[src/rtl/acc_cpu_pkg.sv]
// acc_cpu_pkg - shared definitions for the parametrised accumulator CPU.
//   * opcode encodings (OP_ADD .. OP_ROUND / OP_JMPZ)
//   * control FSM state enum
//   * instruction-register field positions as functions of DW
// Optional feature macro: ACC_CPU_JMPZ_EN (opcode 7 becomes JMPZ instead of ROUND).
`timescale 1ns/1ps
package acc_cpu_pkg;

  typedef logic [2:0] opc_t;

  localparam opc_t OP_ADD    = 3'd0;
  localparam opc_t OP_ASHL   = 3'd1;
  localparam opc_t OP_XNOR   = 3'd2;
  localparam opc_t OP_DIV2   = 3'd3;
  localparam opc_t OP_LOAD   = 3'd4;
  localparam opc_t OP_STORE  = 3'd5;
  localparam opc_t OP_COMP2S = 3'd6;
  // Opcode 7 is shared: ROUND in the default build, JMPZ with ACC_CPU_JMPZ_EN.
  localparam opc_t OP_ROUND  = 3'd7;
  localparam opc_t OP_JMPZ   = 3'd7;

  typedef enum logic [2:0] {
    ST_IDLE,
    ST_FETCH_A,
    ST_FETCH_R,
    ST_DECODE,
    ST_INDIRECT,
    ST_EXEC_M,
    ST_EXEC_A
  } state_t;

  // IR layout: {I, OPC[2:0], ADDR}; ADDR occupies the low AW bits (DW-4 >= AW).
  function automatic int ir_i_pos(input int dw);
    return dw - 1;
  endfunction

  function automatic int ir_opc_hi(input int dw);
    return dw - 2;
  endfunction

  function automatic int ir_opc_lo(input int dw);
    return dw - 4;
  endfunction

endpackage

[src/rtl/acc_cpu_param_if.sv]
// acc_cpu_param_if - memory bus between the CPU (master) and the memory (slave).
//   addr  : word address (CPU AR register)
//   rd/wr : read / write request, held until ack; never both high
//   wdata : write data (accumulator), valid while wr
//   rdata : read data, sampled by the CPU in the cycle with rd & ack
//   ack   : completes the pending request in the current cycle
// Optional feature macro used by the CPU: ACC_CPU_JMPZ_EN (no effect on this bus).
`timescale 1ns/1ps
interface acc_cpu_param_if #(
  parameter int DW = 8,
  parameter int AW = 4
);
  logic [AW-1:0] addr;
  logic          rd;
  logic          wr;
  logic [DW-1:0] wdata;
  logic [DW-1:0] rdata;
  logic          ack;

  modport master (
    output addr, rd, wr, wdata,
    input  rdata, ack
  );

  modport slave (
    input  addr, rd, wr, wdata,
    output rdata, ack
  );
endinterface

[src/rtl/acc_cpu_alu.sv]
// acc_cpu_alu - combinational ALU of the accumulator CPU.
//   opc_i       : opcode (IR[DW-2:DW-4])
//   ac_i        : current accumulator
//   m_i         : memory operand (DR)
//   result_o    : new accumulator value
//   carry_out_o : new carry value
//   carry_we_o  : 1 when the opcode updates carry
// Optional feature macro: ACC_CPU_JMPZ_EN - opcode 7 is a jump handled by the
// control FSM, so the ALU treats it as a no-op; otherwise opcode 7 is ROUND.
`timescale 1ns/1ps
module acc_cpu_alu
  import acc_cpu_pkg::*;
#(
  parameter int DW = 8
) (
  input  opc_t          opc_i,
  input  logic [DW-1:0] ac_i,
  input  logic [DW-1:0] m_i,
  output logic [DW-1:0] result_o,
  output logic          carry_out_o,
  output logic          carry_we_o
);

  logic [DW:0] sum;
  assign sum = {1'b0, ac_i} + {1'b0, m_i};

`ifndef ACC_CPU_JMPZ_EN
  // ROUND adds one in DW+1 bits so 0xFF..F rounds up to the top bit instead of wrapping.
  logic [DW:0] rnd;
  assign rnd = {1'b0, m_i} + {{DW{1'b0}}, 1'b1};
`endif

  always_comb begin
    result_o    = ac_i;
    carry_out_o = 1'b0;
    carry_we_o  = 1'b0;
    case (opc_i)
      OP_ADD: begin
        result_o    = sum[DW-1:0];
        carry_out_o = sum[DW];
        carry_we_o  = 1'b1;
      end
      OP_ASHL: begin
        result_o    = {m_i[DW-2:0], 1'b0};
        carry_out_o = m_i[DW-1];
        carry_we_o  = 1'b1;
      end
      OP_XNOR: begin
        result_o = ~(ac_i ^ m_i);
      end
      OP_DIV2: begin
        result_o    = {m_i[DW-1], m_i[DW-1:1]};
        carry_out_o = m_i[0];
        carry_we_o  = 1'b1;
      end
      OP_LOAD: begin
        result_o = m_i;
      end
      OP_COMP2S: begin
        result_o    = -m_i;
        carry_out_o = |m_i;
        carry_we_o  = 1'b1;
      end
      default: begin
`ifndef ACC_CPU_JMPZ_EN
        result_o    = rnd[DW:1];
        carry_out_o = 1'b0;
        carry_we_o  = 1'b1;
`endif
      end
    endcase
  end

endmodule

[src/rtl/acc_cpu_param.sv]
// acc_cpu_param - parametrised multi-cycle accumulator CPU, one instruction in flight.
//   clk    : clock, rising edge
//   clr    : asynchronous active-high reset
//   run    : 1 = keep fetching, 0 = stop to IDLE after the current instruction
//   mem    : memory bus (acc_cpu_param_if.master): addr=AR, rd/wr requests held until ack
//   ac_out : accumulator
//   carry  : carry/borrow flag
//   pc_out : program counter
//   idle   : 1 while in IDLE
// Parameters: DW data/instruction width (IR = {I, OPC, ADDR}), AW address width; DW-4 >= AW.
// Optional feature macro: ACC_CPU_JMPZ_EN - opcode 7 becomes JMPZ (PC <= effective
// address when AC == 0, no memory access); default build implements ROUND.
`timescale 1ns/1ps
module acc_cpu_param
  import acc_cpu_pkg::*;
#(
  parameter int DW = 8,
  parameter int AW = 4
) (
  input  logic            clk,
  input  logic            clr,
  input  logic            run,
  acc_cpu_param_if.master mem,
  output logic [DW-1:0]   ac_out,
  output logic            carry,
  output logic [AW-1:0]   pc_out,
  output logic            idle
);

  localparam int I_POS  = ir_i_pos(DW);
  localparam int OPC_HI = ir_opc_hi(DW);
  localparam int OPC_LO = ir_opc_lo(DW);
  localparam logic [AW-1:0] PC_ONE = {{(AW-1){1'b0}}, 1'b1};

  state_t        state_q;
  logic [AW-1:0] pc_q;
  logic [AW-1:0] ar_q;
  logic [DW-1:0] ir_q;
  logic [DW-1:0] dr_q;
  logic [DW-1:0] ac_q;
  logic          carry_q;
  logic          rd_q;
  logic          wr_q;

  opc_t          opc;
  logic          is_jmpz;
  logic          exec_rd_d;
  logic          exec_wr_d;
  logic          req_done_d;
  state_t        after_state_d;
  logic [AW-1:0] pc_inc_d;

  logic [DW-1:0] alu_result;
  logic          alu_carry;
  logic          alu_carry_we;

  assign opc = ir_q[OPC_HI:OPC_LO];

`ifdef ACC_CPU_JMPZ_EN
  assign is_jmpz = (opc == OP_JMPZ);
`else
  assign is_jmpz = 1'b0;
`endif

  // Memory phase of EXEC_M: STORE writes, JMPZ touches no memory, all else reads DR.
  assign exec_wr_d = (opc == OP_STORE);
  assign exec_rd_d = (opc != OP_STORE) && !is_jmpz;

  // An ack only counts while a request is actually outstanding.
  assign req_done_d    = mem.ack && (rd_q || wr_q);
  assign after_state_d = run ? ST_FETCH_A : ST_IDLE;
  assign pc_inc_d      = pc_q + PC_ONE;

  acc_cpu_alu #(.DW(DW)) u_alu (
    .opc_i       (opc),
    .ac_i        (ac_q),
    .m_i         (dr_q),
    .result_o    (alu_result),
    .carry_out_o (alu_carry),
    .carry_we_o  (alu_carry_we)
  );

  // Request strobes are registered and asserted on entry to the requesting state,
  // so addr/rd/wr come straight from flops and stay put through wait states.
  always_ff @(posedge clk or posedge clr) begin
    if (clr) begin
      state_q <= ST_IDLE;
      pc_q    <= '0;
      ar_q    <= '0;
      ir_q    <= '0;
      dr_q    <= '0;
      ac_q    <= '0;
      carry_q <= 1'b0;
      rd_q    <= 1'b0;
      wr_q    <= 1'b0;
    end else begin
      case (state_q)
        ST_IDLE: begin
          if (run) state_q <= ST_FETCH_A;
        end
        ST_FETCH_A: begin
          ar_q    <= pc_q;
          rd_q    <= 1'b1;
          state_q <= ST_FETCH_R;
        end
        ST_FETCH_R: begin
          if (req_done_d) begin
            ir_q    <= mem.rdata;
            pc_q    <= pc_inc_d;
            rd_q    <= 1'b0;
            state_q <= ST_DECODE;
          end
        end
        ST_DECODE: begin
          ar_q <= ir_q[AW-1:0];
          if (ir_q[I_POS]) begin
            rd_q    <= 1'b1;
            state_q <= ST_INDIRECT;
          end else begin
            rd_q    <= exec_rd_d;
            wr_q    <= exec_wr_d;
            state_q <= ST_EXEC_M;
          end
        end
        ST_INDIRECT: begin
          if (req_done_d) begin
            ar_q    <= mem.rdata[AW-1:0];
            rd_q    <= exec_rd_d;
            wr_q    <= exec_wr_d;
            state_q <= ST_EXEC_M;
          end
        end
        ST_EXEC_M: begin
          if (is_jmpz) begin
            if (ac_q == '0) pc_q <= ar_q;
            state_q <= after_state_d;
          end else if (req_done_d) begin
            rd_q <= 1'b0;
            wr_q <= 1'b0;
            if (wr_q) begin
              state_q <= after_state_d;
            end else begin
              dr_q    <= mem.rdata;
              state_q <= ST_EXEC_A;
            end
          end
        end
        ST_EXEC_A: begin
          ac_q <= alu_result;
          if (alu_carry_we) carry_q <= alu_carry;
          state_q <= after_state_d;
        end
        default: begin
          rd_q    <= 1'b0;
          wr_q    <= 1'b0;
          state_q <= ST_IDLE;
        end
      endcase
    end
  end

  assign mem.addr  = ar_q;
  assign mem.rd    = rd_q;
  assign mem.wr    = wr_q;
  assign mem.wdata = ac_q;

  assign ac_out = ac_q;
  assign carry  = carry_q;
  assign pc_out = pc_q;
  assign idle   = (state_q == ST_IDLE);

endmodule

[src/flat_wrapper.sv]
// flat-port wrapper written by rule: the top's interface ports become plain ports
module acc_cpu_param_flat import acc_cpu_pkg::*;
#(
  parameter int DW = 8,
  parameter int AW = 4
)
  (clk, clr, run, ac_out, carry, pc_out, idle, mem_addr, mem_rd, mem_wr, mem_wdata, mem_rdata, mem_ack);
  acc_cpu_param_if #(.DW(DW), .AW(AW)) mem_i ();
  input  logic clk;
  input  logic clr;
  input  logic run;
  output logic [DW-1:0] ac_out;
  output logic carry;
  output logic [AW-1:0] pc_out;
  output logic idle;
  output wire logic [$bits(mem_i.addr)-1:0] mem_addr;
  output wire logic [$bits(mem_i.rd)-1:0] mem_rd;
  output wire logic [$bits(mem_i.wr)-1:0] mem_wr;
  output wire logic [$bits(mem_i.wdata)-1:0] mem_wdata;
  input wire logic [$bits(mem_i.rdata)-1:0] mem_rdata;
  input wire logic [$bits(mem_i.ack)-1:0] mem_ack;
  assign mem_addr = mem_i.addr;
  assign mem_rd = mem_i.rd;
  assign mem_wr = mem_i.wr;
  assign mem_wdata = mem_i.wdata;
  assign mem_i.rdata = mem_rdata;
  assign mem_i.ack = mem_ack;
  acc_cpu_param #(.DW(DW), .AW(AW)) u_core (.clk(clk), .clr(clr), .run(run), .mem(mem_i), .ac_out(ac_out), .carry(carry), .pc_out(pc_out), .idle(idle));
endmodule
[config.mk]
export PLATFORM = asap7
export DESIGN_NAME = acc_cpu_param_flat
export DESIGN_NICKNAME = d
export VERILOG_FILES = /design/src/rtl/acc_cpu_pkg.sv /design/src/rtl/acc_cpu_param_if.sv /design/src/rtl/acc_cpu_alu.sv /design/src/rtl/acc_cpu_param.sv /design/src/flat_wrapper.sv
export SDC_FILE = /design/constraint.sdc
export NUM_CORES = 1
export LEC_CHECK = 0
export CAP_MARGIN = 20
export CORE_UTILIZATION = 44
export CORNER = BC
export CTS_BUF_LIST = BUFx4_ASAP7_75t_R BUFx8_ASAP7_75t_R
export DETAILED_ROUTE_END_ITERATION = 6
export DONT_BUFFER_PORTS = 1
export PLACE_DENSITY = 0.6
export SLEW_MARGIN = 20
export SYNTH_ARGS = -nofsm -noshare
export SYNTH_HDL_FRONTEND = slang
export SYNTH_SLANG_ARGS = --single-unit
export TNS_END_PERCENT = 20
[constraint.sdc]
# times in ps, capacitances in fF
create_clock -name clk -period 470 [get_ports clk]
set_clock_uncertainty 20 [all_clocks]
set_input_delay 94 -clock clk [delete_from_list [all_inputs] [get_ports clk]]
set_output_delay 94 -clock clk [all_outputs]
set_load 5 [all_outputs]
* Word-level counts from Yosys, hierarchy flattened
Cells that the tools add are included.
** Word-level totals
- Logic and storage cells :: 74
- Bits in registers :: 38
- Output and inout port bits :: 28
** Operators by class
- Reduce and logical (&&, ||, !) cells :: 17
- $add $sub $neg :: 4
- Mux-type cells :: 19
- Equal/unequal tests :: 19
- Bitwise logic cells :: 6
** Operator list (number)
- 8-bit one-hot mux with 6 select lines :: 1
- 3-bit one-hot mux with 7 select lines :: 1
- 3-bit == test, second input constant :: 6
- 3-bit two-way mux :: 5
- 3-bit by 2-bit == test with 1-bit output, second input constant :: 4
- 4-bit one-hot mux with 3 select lines :: 1
- 8-bit by 1-bit adder with 9-bit output, second input constant :: 1
- 8-bit by 8-bit adder with 9-bit output :: 1
- 2-bit by 1-bit inequality test with 1-bit output, second input constant :: 4
- 8-bit negator :: 1
- 8-bit NOT :: 1
- 1-bit one-hot mux with 4 select lines :: 2
- 4-bit AND reduction :: 2
- 8-bit OR reduction :: 1
- 8-bit XOR :: 1
- 1-bit two-way mux :: 7
- 3-bit by 1-bit == test with 1-bit output, second input constant :: 2
- 3-bit zero test :: 2
- 2-bit AND reduction :: 3
- 3-bit AND reduction :: 2
- 2-bit OR reduction :: 3
- 1-bit one-hot mux with 5 select lines :: 1
- 4-bit by 1-bit adder with 4-bit output, second input constant :: 1
- 4-bit two-way mux :: 1
- 7 further kinds :: 11

* Depth between registers and ports, before layout
Gate-level depths: netlist of run 1.
- Word-level depth :: 4
- Gate-level depth with buffers :: 9
- Gate-level depth less buffers :: 8

* Hierarchy
Synthesis of run 1 repeated with hierarchy kept, for this count alone.
** Second synthesis, totals
- Cells, all modules :: 394
- Area, all modules :: 50.330 um^2
** By module, submodules not included
- acc_cpu_param :: sequential area each 14.405 um^2, area each 32.309 um^2, instances 1, cells each 233
- acc_cpu_alu :: sequential area each 0.000 um^2, area each 18.021 um^2, instances 1, cells each 161

* Worst setup path after synthesis of run 1
OpenSTA, ideal clock, no wires.
- Path type :: register to register
- From :: register u_core.dr_q[1]
- To :: register u_core.ac_q[6], in the netlist u_core.ac_out[6]
- Cell stages (with the launch flop) :: 10
- Arrival :: 236.3 ps
- Period minus slack after synthesis :: 271.1 ps
- Setup slack :: 198.9 ps
- Required time :: 435.3 ps
- Cell sequence :: DFFASRHQNx1 BUFx2 INVx1 FAx1 MAJx2 MAJx2 MAJx2 MAJx2 NOR2x1 OA31x2
** On the way
- Longest elaborated chain between the ends :: 2
- Elaborated cells between the ends (all ways) :: 4
- Those cells by class :: add/sub (3); mux (1)
** Ends and longest elaborated chain
- from (decl) :: RTL line acc_cpu_param.sv:39 : logic [DW-1:0] dr_q;
- from (signal assigned) :: RTL line acc_cpu_param.sv:143 : dr_q <= mem.rdata;
- 8-bit by 1-bit adder with 9-bit output (tied with other cells) :: RTL line acc_cpu_alu.sv:30 : assign rnd = {1'b0, m_i} + {{DW{1'b0}}, 1'b1};
- 8-bit one-hot mux with 6 select lines * :: RTL line acc_cpu_alu.sv:37 : case (opc_i)
- to (signal assigned) :: RTL line acc_cpu_param.sv:149 : ac_q <= alu_result;
- to (decl) :: RTL line acc_cpu_param.sv:40 : logic [DW-1:0] ac_q;
Mark *: on every way between the ends. The rest lies on a longest branch, timed or not.
A chain may end at the register's enable or synchronous reset.

* Final worst setup path of run 1
- From :: register u_core.state_q[1]
- To :: register u_core.pc_q[3], in the netlist u_core.pc_out[3]
** On the way
- Longest elaborated chain between the ends :: 2
** Ends and longest elaborated chain
- from (decl) :: RTL line acc_cpu_param.sv:35 : state_t state_q;
- from (signal assigned) :: RTL line acc_cpu_param.sv:136 : state_q <= after_state_d;
- from (signal assigned) :: RTL line acc_cpu_param.sv:141 : state_q <= after_state_d;
- from (signal assigned) :: RTL line acc_cpu_param.sv:151 : state_q <= after_state_d;
- 3-bit by 2-bit == test with 1-bit output :: RTL line acc_cpu_param.sv:97 : case (state_q)
- 2-bit AND reduction (no line)
- to (signal assigned) :: RTL line acc_cpu_param.sv:109 : pc_q <= pc_inc_d;
- to (signal assigned) :: RTL line acc_cpu_param.sv:135 : if (ac_q == '0) pc_q <= ar_q;
- to (decl) :: RTL line acc_cpu_param.sv:36 : logic [AW-1:0] pc_q;
Every way passes these cells.

==> load_flow_metrics.sql, run 1 <==
INSERT INTO impl_metrics (metric_group, metric, value, unit) VALUES
('status', 'run_status', 'finished, final reports clean', ''),
('clock_network', 'worst_skew_pair.late_latency', '42', 'ps'),
('route', 'via_per_inst', '7.45', ''),
('floorplan', 'core', '106', 'µm²'),
('synth', 'ys.warnings.count', '1', ''),
('sta', 'finalCritPeriodShare', '0.637', ''),
('global_route', 'grt_start_max_net_pins', '39', ''),
('setup_path', 'r2r_end', 'u_core.pc_out[3]', ''),
('synth', 'ys_types', '35', ''),
('cells_and_area', 'leading_cell_type_in_the_layout_fill_and_taps_excluded', 'NAND2x1', ''),
('worst_hold_path', 'min_from', 'u_core.carry', ''),
('sta', 'setup_total_negative_slack', '0', 'ps'),
('cells_and_area', 'num-nets-final', '398', ''),
('synth', 'synth_cell_area', '47.1', 'µm²'),
('route', 'm4RoutedLength', '81', 'µm'),
('floorplan', 'die_h', '12.3', 'µm'),
('power', 'power_density', '23600', 'nW/µm²'),
('power', 'max-vdd-ir-drop', '5.70', 'mV'),
('route', 'count_of_antenna_violating_nets_left_after_detailed_routing', '0', ''),
('sta', 'setup-violations-final', '0', ''),
('clock_network', 'resized_gates_after_cts', '0', ''),
('placement', 'count_of_input_and_output_buffers', '0', ''),
('route', 'drt_iter0_markers', '82', ''),
('floorplan', 'rows', '38', ''),
('placement', 'post-place-cells', '454', ''),
('worst_hold_path', 'hold_path.class', 'reg2reg', ''),
('sta', 'final_worst_slack', '171', 'ps'),
('sta', 'fmaxAchievable', '3340', 'MHz'),
('setup_path', 'data_arrival_time_of_the_worst_path', '310', 'ps'),
('sta', 'worstMarginPinSlew', '123', 'ps'),
('floorplan', 'dieWidth', '12.3', 'µm'),
('run', 'max_cap_viol_count', '0', ''),
('global_route', 'grt-ovfl-total', '0', ''),
('placement', 'place_ws', '174', 'ps'),
('cells_and_area', 'fillerInstances', '579', ''),
('route', 'route.detailed.drc', '0', ''),
('setup_path', 'timing.setup.critical_path_class', 'reg2reg', ''),
('synth', 'postSynthCellCount', '376', ''),
('synth', 'synth.yosys.seq_area_share', '0.306', ''),
('sta', 'grt_setup_unrepaired', 'false', ''),
('clock_network', 'clock_sink_count', '38', ''),
('worst_hold_path', 'hold-path-endpoint', 'u_core.carry', ''),
('route', 'sum_of_m3_wire_segment_lengths_after_detailed_routing', '479', 'µm'),
('global_route', 'globalRouteTotalUtil', '0.0780', ''),
('cells_and_area', 'final_standard_cell_count_with_taps_included_and_fillers_excluded', '461', ''),
('sta', 'finalCriticalPeriod', '299', 'ps'),
('clock_network', 'cts_tree', 'built', ''),
('route', 'routed_wire_length_per_instance', '2.07', 'µm'),
('synth', 'synth_area_per_cell', '0.125', 'µm²'),
('setup_path', 'critPathMaxFanout', '19', ''),
('setup_path', 'crit_path_start', 'u_core.state_q[1]', ''),
('cells_and_area', 'utilization', '0.463', ''),
('sta', 'slew_violations', '0', ''),
('setup_path', 'end_kind', 'flip-flop', ''),
('clock_network', 'ctsRootBufferMaster', 'BUFx4', ''),
('placement', 'post-dp-hpwl', '691', 'µm'),
('cells_and_area', 'layout-drive-gt1-share', '0.291', ''),
('global_route', 'first_global_vias', '2978', ''),
('placement', 'dpl_cell_area', '48.3', 'µm²'),
('clock_network', 'htree_levels', '2', ''),
('sta', 'max-slew-margin-rel', '0.617', ''),
('clock_network', 'clkTransAtPathRegs', '18', 'ps'),
('sta', 'hold_ws', '28.9', 'ps'),
('floorplan', 'floorplan.io_pins', '40', ''),
('floorplan', 'dieArea', '152', 'µm²'),
('clock_network', 'cts_made_buffers', '5', ''),
('clock_network', 'clockBufferDepth', '2', ''),
('synth', 'yosys_register_bits', '38', ''),
('floorplan', 'initial_core_util', '0.445', ''),
('setup_path', 'critPathLaunchType', 'flip-flop', ''),
('power', 'total_leakage_power', '26.5', 'nW');
-- power by group --
group	internal [mW]	switching, mW
logic	0.369	0.358
registers	0.206	0.144
clock network	0.0362	0.0426
total	0.612	0.544
-- metal layers --
metal	GRT usage	vias up
M7	0	-
M6	0	0
M5	0.0208	0
M4	0.0265	30
M3	0.161	201
M2	0.171	1943
M1	-	1261
-- worst max-delay path by stage --
stage / depth (start not counted) / end
2_1_floorplan: 9 / u_core.ac_out[6]
3_3_place_gp: 6 / u_core.pc_out[3]
3_5_place_dp: 6 / u_core.pc_out[3]
4_1_cts: 6 / u_core.pc_out[3]
5_1_grt: 6 / u_core.pc_out[3]
6_report: 6 / u_core.pc_out[3]
-- area by class of cell --
type | instances | area [µm²] | share of cell area
tie cells | 38 | 1.66 | 0.0339
flip-flops and latches | 38 | 14.4 | 0.294
multi-input cells | 264 | 28.2 | 0.575
inverters | 36 | 1.63 | 0.0333
clock buffers | 6 | 0.685 | 0.0140
clock inverters | 1 | 0.0729 | 0.00149
well taps | 76 | 2.22 | 0.0452
repair buffers | 2 | 0.175 | 0.00357
-- synth_stat cells --
library cell / count / area share
AND2x2: 11 / 0.020
AND3x1: 13 / 0.024
AND4x1: 5 / 0.011
AND5x1: 1 / 0.0025
AO21x1: 27 / 0.050
AO221x1: 1 / 0.0031
AO22x1: 4 / 0.011
AO32x1: 4 / 0.0099
AO33x2: 1 / 0.0031
AOI21x1: 3 / 0.0074
AOI22x1: 2 / 0.0062
BUFx2: 32 / 0.050
BUFx3: 5 / 0.0093
DFFASRHQNx1: 38 / 0.31
FAx1: 1 / 0.0043
INVx1: 33 / 0.031
INVx2: 2 / 0.0025
INVx3: 1 / 0.0015
MAJx2: 6 / 0.017
NAND2x1: 39 / 0.073
NOR2x1: 18 / 0.033
OA211x2: 13 / 0.032
OA21x2: 33 / 0.072
OA222x2: 1 / 0.0037
OA22x2: 7 / 0.022
OA31x2: 1 / 0.0046
OAI21x1: 9 / 0.022
OAI22x1: 8 / 0.025
OR2x2: 5 / 0.0093
OR3x1: 21 / 0.039
OR4x1: 7 / 0.015
TIEHIx1: 1 / 0.00093
XNOR2x1: 1 / 0.0037
XNOR2x2: 16 / 0.055
XOR2x2: 6 / 0.020
-- state kept, by name, indices dropped and copies added, names as in the netlist, 3 cells and up --
name	cells
u_core.dr_q	8
u_core.state_q	3
u_core.ir_q	8
u_core.pc_out	4
u_core.mem.addr	4
u_core.ac_out	8
-- worst max-delay path, stage by stage, from the launching register on --
cell and delay, ps:
DFFASRHQNx1 71, INVx1 34, NAND2x1 15, OR3x1 67
OR3x1 36, OR2x2 19, XNOR2x2 20
-- cell families (layout without fill, tap and decap cells) --
group,after synthesis,count (layout),share of synthesized area
DFF,38,38,0.306
buffers and inverters,73,45,0.0936
AOI/OAI and AO/OA,114,114,0.272
other,1,38,0.000930
and+or+nand+nor,120,120,0.227
adders and majority gates,7,7,0.0211
xor gates and xnor gates,23,23,0.0787
(Power assumes the default switching activity.)
==> run 2, diff against run 1 <==
Settings changed: PLACE_DENSITY 0.6 to 0.62.
Clock period 470 ps to 260 ps, I/O delays scaled along.
==> load_flow_metrics.sql, run 2 (synthesis gave the netlist of run 1 again) <==
INSERT INTO impl_metrics (metric_group, metric, value, unit) VALUES
('route', 'via_per_inst', '7.15', ''),
('clock_network', 'cts_hold_fix_bufs', '8', ''),
('setup_path', 'timing.setup.critical_path_class', 'reg2reg', ''),
('power', 'power_density', '41800', 'nW/µm²'),
('cells_and_area', 'leading_cell_type_in_the_layout_fill_and_taps_excluded', 'NAND2x1', ''),
('placement', 'post-dp-hpwl', '721', 'µm'),
('run', 'max_cap_viol_count', '0', ''),
('floorplan', 'core', '106', 'µm²'),
('floorplan', 'floorplan.io_pins', '40', ''),
('clock_network', 'cts_tree', 'built', ''),
('clock_network', 'worst_skew_pair.late_latency', '43', 'ps'),
('cells_and_area', 'utilization', '0.490', ''),
('clock_network', 'clockBufferDepth', '2', ''),
('sta', 'worstMarginPinSlew', '102', 'ps'),
('route', 'first_drt_pass_iteration_count', '4', ''),
('clock_network', 'resized_gates_after_cts', '0', ''),
('setup_path', 'cpLargestDelayFamily', 'adder cells', ''),
('floorplan', 'die_h', '12.3', 'µm'),
('setup_path', 'path_depth', '8', ''),
('setup_path', 'cpMaxStageDelayCell', 'DFFASRHQNx1', ''),
('sta', 'setup_total_negative_slack', '0', 'ps'),
('setup_path', 'r2r_setup_slack', '17', 'ps'),
('clock_network', 'ctsRootBufferMaster', 'BUFx4', ''),
('setup_path', 'r2r_end', 'u_core.ac_out[6]', ''),
('placement', 'post-place-cells', '477', ''),
('cells_and_area', 'layout_overhead_on_the_synthesized_area', '10.2', '%'),
('route', 'route.detailed.drc', '0', ''),
('sta', 'hold_violations', '7', ''),
('global_route', 'global_route_wire_length_before_repair', '1560', 'µm'),
('sta', 'slew_violations', '0', ''),
('floorplan', 'initial_core_util', '0.445', ''),
('global_route', 'grt_start_max_net_pins', '39', ''),
('cells_and_area', 'num-nets-final', '430', ''),
('route', 'routed_wire_length_per_instance', '1.96', 'µm'),
('sta', 'setup-violations-final', '0', ''),
('power', 'total_leakage_power', '28.9', 'nW'),
('clock_network', 'cts_post_setup_buffers_inserted', '0', ''),
('global_route', 'first_global_vias', '3153', ''),
('sta', 'fmaxAchievable', '4110', 'MHz'),
('placement', 'gp_congestion', '0.537', ''),
('cells_and_area', 'final_standard_cell_count_with_taps_included_and_fillers_excluded', '494', ''),
('clock_network', 'clock_sink_count', '38', ''),
('route', 'drt_wl_total', '968', 'µm'),
('setup_path', 'reg2regPathDepth', '8', ''),
('setup_path', 'worst_path_most_repeated_cell', 'MAJx2', ''),
('floorplan', 'dieArea', '152', 'µm²'),
('floorplan', 'rows', '38', ''),
('setup_path', 'end_kind', 'flip-flop', ''),
('route', 'via_count', '3534', ''),
('sta', 'finalCritPeriodShare', '0.936', ''),
('status', 'run_status', 'finished with violations', ''),
('clock_network', 'htree_levels', '2', ''),
('worst_hold_path', 'hold_path.class', 'in2async', ''),
('setup_path', 'critPathMaxFanout', '4', ''),
('cells_and_area', 'layout_common_cells', '39 x NAND2x1, 38 x DFFASRHQNx1, 38 x TIEHIx1, 33 x OA21x2, 32 x INVx1', ''),
('setup_path', 'timing.rr.start', 'u_core.ac_out[1]', ''),
('global_route', 'grt-ovfl-total', '0', ''),
('cells_and_area', 'layout-drive-gt1-share', '0.352', ''),
('setup_path', 'cp_cell_sequence', 'INVx1 -> FAx1 -> MAJx2 -> MAJx2 -> MAJx2 -> MAJx2 -> NOR2x1 -> OA31x2', ''),
('sta', 'finalCriticalPeriod', '243', 'ps'),
('setup_path', 'critPathLaunchType', 'flip-flop', ''),
('clock_network', 'clkTransAtPathRegs', '20', 'ps'),
('setup_path', 'data_arrival_time_of_the_worst_path', '256', 'ps'),
('setup_path', 'slowest_delay', '51', 'ps'),
('sta', 'grt_setup_unrepaired', 'false', ''),
('route', 'drt_iter0_markers', '89', ''),
('setup_path', 'required', '272', 'ps'),
('global_route', 'globalRouteTotalUtil', '0.0784', ''),
('cells_and_area', 'n_antenna_cell', '0', ''),
('setup_path', 'timing.critical_path.buf_inv', '1', ''),
('sta', 'hold_ws', '-2.16', 'ps'),
('sta', 'max-slew-margin-rel', '0.682', ''),
('power', 'max-vdd-ir-drop', '10.2', 'mV'),
('floorplan', 'dieWidth', '12.3', 'µm'),
('route', 'count_of_antenna_violating_nets_left_after_detailed_routing', '0', ''),
('clock_network', 'cts_made_buffers', '5', ''),
('status', 'failed_checks', 'hold timing', ''),
('placement', 'count_of_input_and_output_buffers', '0', ''),
('cells_and_area', 'fillerInstances', '562', '');
## run 2: worst max-delay path by stage
stage / start / end / slack, ps
CTS: u_core.ac_out[1] / u_core.ac_out[6] / 17
detailed placement: u_core.ac_out[1] / u_core.ac_out[6] / 18
floorplan: u_core.dr_q[0] / u_core.ac_out[6] / 1
global placement: u_core.dr_q[0] / u_core.ac_out[6] / 20
global route: u_core.ac_out[1] / u_core.ac_out[6] / 10
finish: u_core.ac_out[1] / u_core.ac_out[6] / 17
## run 2: power breakdown
| part | total (mW) | switching, mW | leakage [nW] | internal, mW |
|---|---|---|---|---|
| Combinational | 1.52 | 0.787 | 23.8 | 0.731 |
| Sequential | 0.512 | 0.140 | 4.52 | 0.372 |
| Clock | 0.137 | 0.0838 | 0.560 | 0.0535 |
| Total | 2.17 | 1.01 | 28.9 | 1.16 |
## run 2: per-layer routing
metal  global-route usage  wire, µm  vias to the layer above
M2                  0.184       383                     1978
M4                 0.0212        82                       33
M5                 0.0151        22                        0
M7                      0         0                        -
M1                      -         -                     1325
M3                  0.161       479                      198
M6                      0         0                        0
## run 2: area by class of cell
type	instances	area [µm²]	area share
timing repair buffer	34	2.90	0.0560
clock buffer	5	0.510	0.00984
sequential	38	14.4	0.278
inverter	36	1.65	0.0318
multi-input combinational	264	28.3	0.545
tie	38	1.66	0.0321
clock inverter	3	0.248	0.00478
tap	76	2.22	0.0427
## run 2: stage by stage
| stage | setup slack, ps | cell area [µm²] | total power [mW] |
|---|---|---|---|
| after global routing | 10.5 | 51.8 | 2.25 |
| after global placement | 20.3 | 50.4 | 2.03 |
| after CTS | 16.6 | 51.8 | 2.17 |
| after floorplan | 1.10 | 48.8 | 1.92 |
| final | 16.5 | 51.8 | 2.17 |
| after detailed placement | 18.1 | 50.4 | 2.03 |
## run 2: worst reg2reg max path: stages, from the launching register on
cell and delay (ps):
DFFASRHQNx1 51, INVx1 18, FAx1 22, MAJx2 26
MAJx2 22, MAJx2 21, MAJx2 24, NOR2x1 11
OA31x2 19
==> run 3, diff against run 2 <==
Settings changed: PLACE_DENSITY 0.62 to 0.6, REMOVE_ABC_BUFFERS set to 1.
Clock period 260 ps to 225 ps, I/O delays scaled along.
==> load_flow_metrics.sql, run 3 (synthesis gave the netlist of run 1 again) <==
INSERT INTO impl_metrics (metric_group, metric, value, unit) VALUES
('status', 'run_status', 'finished with violations', ''),
('status', 'failed_checks', 'setup timing', ''),
('worst_hold_path', 'hold_path.class', 'in2reg', ''),
('route', 'drt_wl_total', '1040', 'µm'),
('sta', 'worstMarginPinSlew', '72.0', 'ps'),
('global_route', 'global_route_wire_length_before_repair', '1650', 'µm'),
('power', 'p_total', '2.69', 'mW'),
('placement', 'gp_congestion', '0.563', ''),
('sta', 'hold_violations', '0', ''),
('clock_network', 'clkTransAtPathRegs', '19', 'ps'),
('route', 'count_of_antenna_violating_nets_left_after_detailed_routing', '0', ''),
('setup_path', 'data_arrival_time_of_the_worst_path', '257', 'ps'),
('floorplan', 'rows', '38', ''),
('floorplan', 'core', '106', 'µm²'),
('run', 'max_cap_viol_count', '0', ''),
('cells_and_area', 'n_antenna_cell', '0', ''),
('route', 'route.detailed.drc', '0', ''),
('route', 'via_per_inst', '6.87', ''),
('sta', 'final_worst_slack', '-10.7', 'ps'),
('global_route', 'first_global_vias', '3391', ''),
('cells_and_area', 'leading_cell_type_in_the_layout_fill_and_taps_excluded', 'BUFx3', ''),
('setup_path', 'end_kind', 'flip-flop', ''),
('worst_hold_path', 'hold_depth', '4', ''),
('global_route', 'grt_start_max_net_pins', '27', ''),
('sta', 'slew_violations', '0', ''),
('floorplan', 'die_h', '12.3', 'µm'),
('route', 'routed_wire_length_per_instance', '1.91', 'µm'),
('sta', 'fmaxAchievable', '4240', 'MHz'),
('placement', 'post-dp-hpwl', '789', 'µm'),
('route', 'first_drt_pass_iteration_count', '3', ''),
('clock_network', 'ctsRootBufferMaster', 'BUFx4', ''),
('floorplan', 'floorplan.io_pins', '40', ''),
('cells_and_area', 'layout_overhead_on_the_synthesized_area', '19.2', '%'),
('clock_network', 'worst_skew_pair.late_latency', '43', 'ps'),
('cells_and_area', 'layout_common_cells', '46 x BUFx3, 39 x NAND2x1, 38 x DFFASRHQNx1, 38 x TIEHIx1, 33 x OA21x2', ''),
('power', 'total_leakage_power', '32.8', 'nW'),
('setup_path', 'r2r_setup_slack', '-11', 'ps'),
('clock_network', 'htree_levels', '2', ''),
('setup_path', 'critPathMaxFanout', '14', ''),
('floorplan', 'initial_core_util', '0.445', ''),
('sta', 'finalCritPeriodShare', '1.05', ''),
('setup_path', 'critPathLaunchType', 'flip-flop', ''),
('placement', 'place_ws', '-11.1', 'ps'),
('sta', 'finalCriticalPeriod', '236', 'ps'),
('sta', 'setup-violations-final', '6', ''),
('cells_and_area', 'utilization', '0.530', ''),
('worst_hold_path', 'hold-path-endpoint', 'u_core.mem.wr', ''),
('clock_network', 'cts_tree', 'built', ''),
('floorplan', 'dieArea', '152', 'µm²'),
('setup_path', 'timing.rr.start', 'u_core.dr_q[0]', ''),
('setup_path', 'required', '246', 'ps'),
('cells_and_area', 'layout-drive-gt1-share', '0.423', ''),
('clock_network', 'cts_made_buffers', '5', ''),
('sta', 'max-slew-margin-rel', '0.775', ''),
('route', 'via_count', '3725', ''),
('setup_path', 'timing.setup.critical_path_class', 'reg2reg', ''),
('setup_path', 'r2r_end', 'u_core.ac_out[6]', ''),
('setup_path', 'reg2regPathDepth', '7', ''),
('clock_network', 'clockBufferDepth', '2', ''),
('power', 'power_density', '48000', 'nW/µm²'),
('clock_network', 'clock_sink_count', '38', ''),
('route', 'drt_iter0_markers', '98', ''),
('clock_network', 'cts_post_setup_buffers_inserted', '0', ''),
('floorplan', 'dieWidth', '12.3', 'µm'),
('global_route', 'globalRouteTotalUtil', '0.0847', ''),
('power', 'max-vdd-ir-drop', '12.6', 'mV'),
('sta', 'grt_setup_unrepaired', 'true', ''),
('placement', 'count_of_input_and_output_buffers', '0', ''),
('cells_and_area', 'num-nets-final', '478', ''),
('worst_hold_path', 'min_from', 'mem_ack', ''),
('global_route', 'grt-ovfl-total', '0', '');
run 3: changes by cell type in the layout (fill, tap and decap cells not counted), sizes merged:
cell and delta:
BUF +48
run 3: worst max path at each step:
stage          cells past startpoint          endpoint            from  slack [ps]
2_1_floorplan                      8  u_core.ac_out[6]  u_core.dr_q[1]         -52
3_3_place_gp                       8  u_core.ac_out[6]  u_core.dr_q[1]         -10
3_5_place_dp                       8  u_core.ac_out[6]  u_core.dr_q[1]         -11
4_1_cts                            7  u_core.ac_out[6]  u_core.dr_q[0]         -11
5_1_grt                            7  u_core.ac_out[6]  u_core.dr_q[0]         -16
6_report                           7  u_core.ac_out[6]  u_core.dr_q[0]         -11
run 3: report_power, final:
group          internal, mW  switching, mW  leakage, nW
Sequential            0.430          0.143         4.52
Clock                0.0614         0.0974        0.560
Combinational         0.985          0.977         27.7
run 3: what timing repair did:
item / CTS / global route
hold buffers: 29 / 0
pin swaps: 8 / 2
setup endpoints to repair: 7 / 10
resized for setup: 2 / 3
hold endpoints to repair: 30 / 0
run 3: layout make-up:
class / instances / area (µm²)
clock inverter: 3 / 0.248
fill: 612 / 49.8
tie: 38 / 1.66
inverter: 36 / 1.69
sequential: 38 / 14.4
timing repair buffer: 82 / 7.13
tap: 76 / 2.22
multi-input combinational: 264 / 28.2
clock buffer: 5 / 0.510
run 3: worst max-delay path, cell delays in order (launching register included):
cell	delay (ps)
DFFASRHQNx1	49
BUFx4f	23
OR4x1	31
OR4x1	33
XNOR2x1	18
OR4x1	26
OA21x2	13
OA31x2	18
run 3: metrics by stage:
step / area, µm² / std cells / hold slack (ps) / setup TNS (ps)
3_3_place_gp: 53.1 / 505 / 29.0 / -32.7
6_report: 56.1 / 542 / 4.52 / -37.8
2_1_floorplan: 45.9 / 376 / 26.5 / -763
3_5_place_dp: 53.1 / 505 / 28.7 / -41.7
5_1_grt: 56.1 / 542 / 2.82 / -79.3
4_1_cts: 56.0 / 542 / 3.19 / -32.0
run 3: per-layer routing:
layer | track usage | wire length [µm] | up-vias
M5 | 0.0181 | 24 | 0
M2 | 0.210 | 444 | 2100
M4 | 0.0198 | 76 | 30
M7 | 0 | 0 | -
M3 | 0.165 | 488 | 174
M6 | 0 | 0 | 0
M1 | - | - | 1421
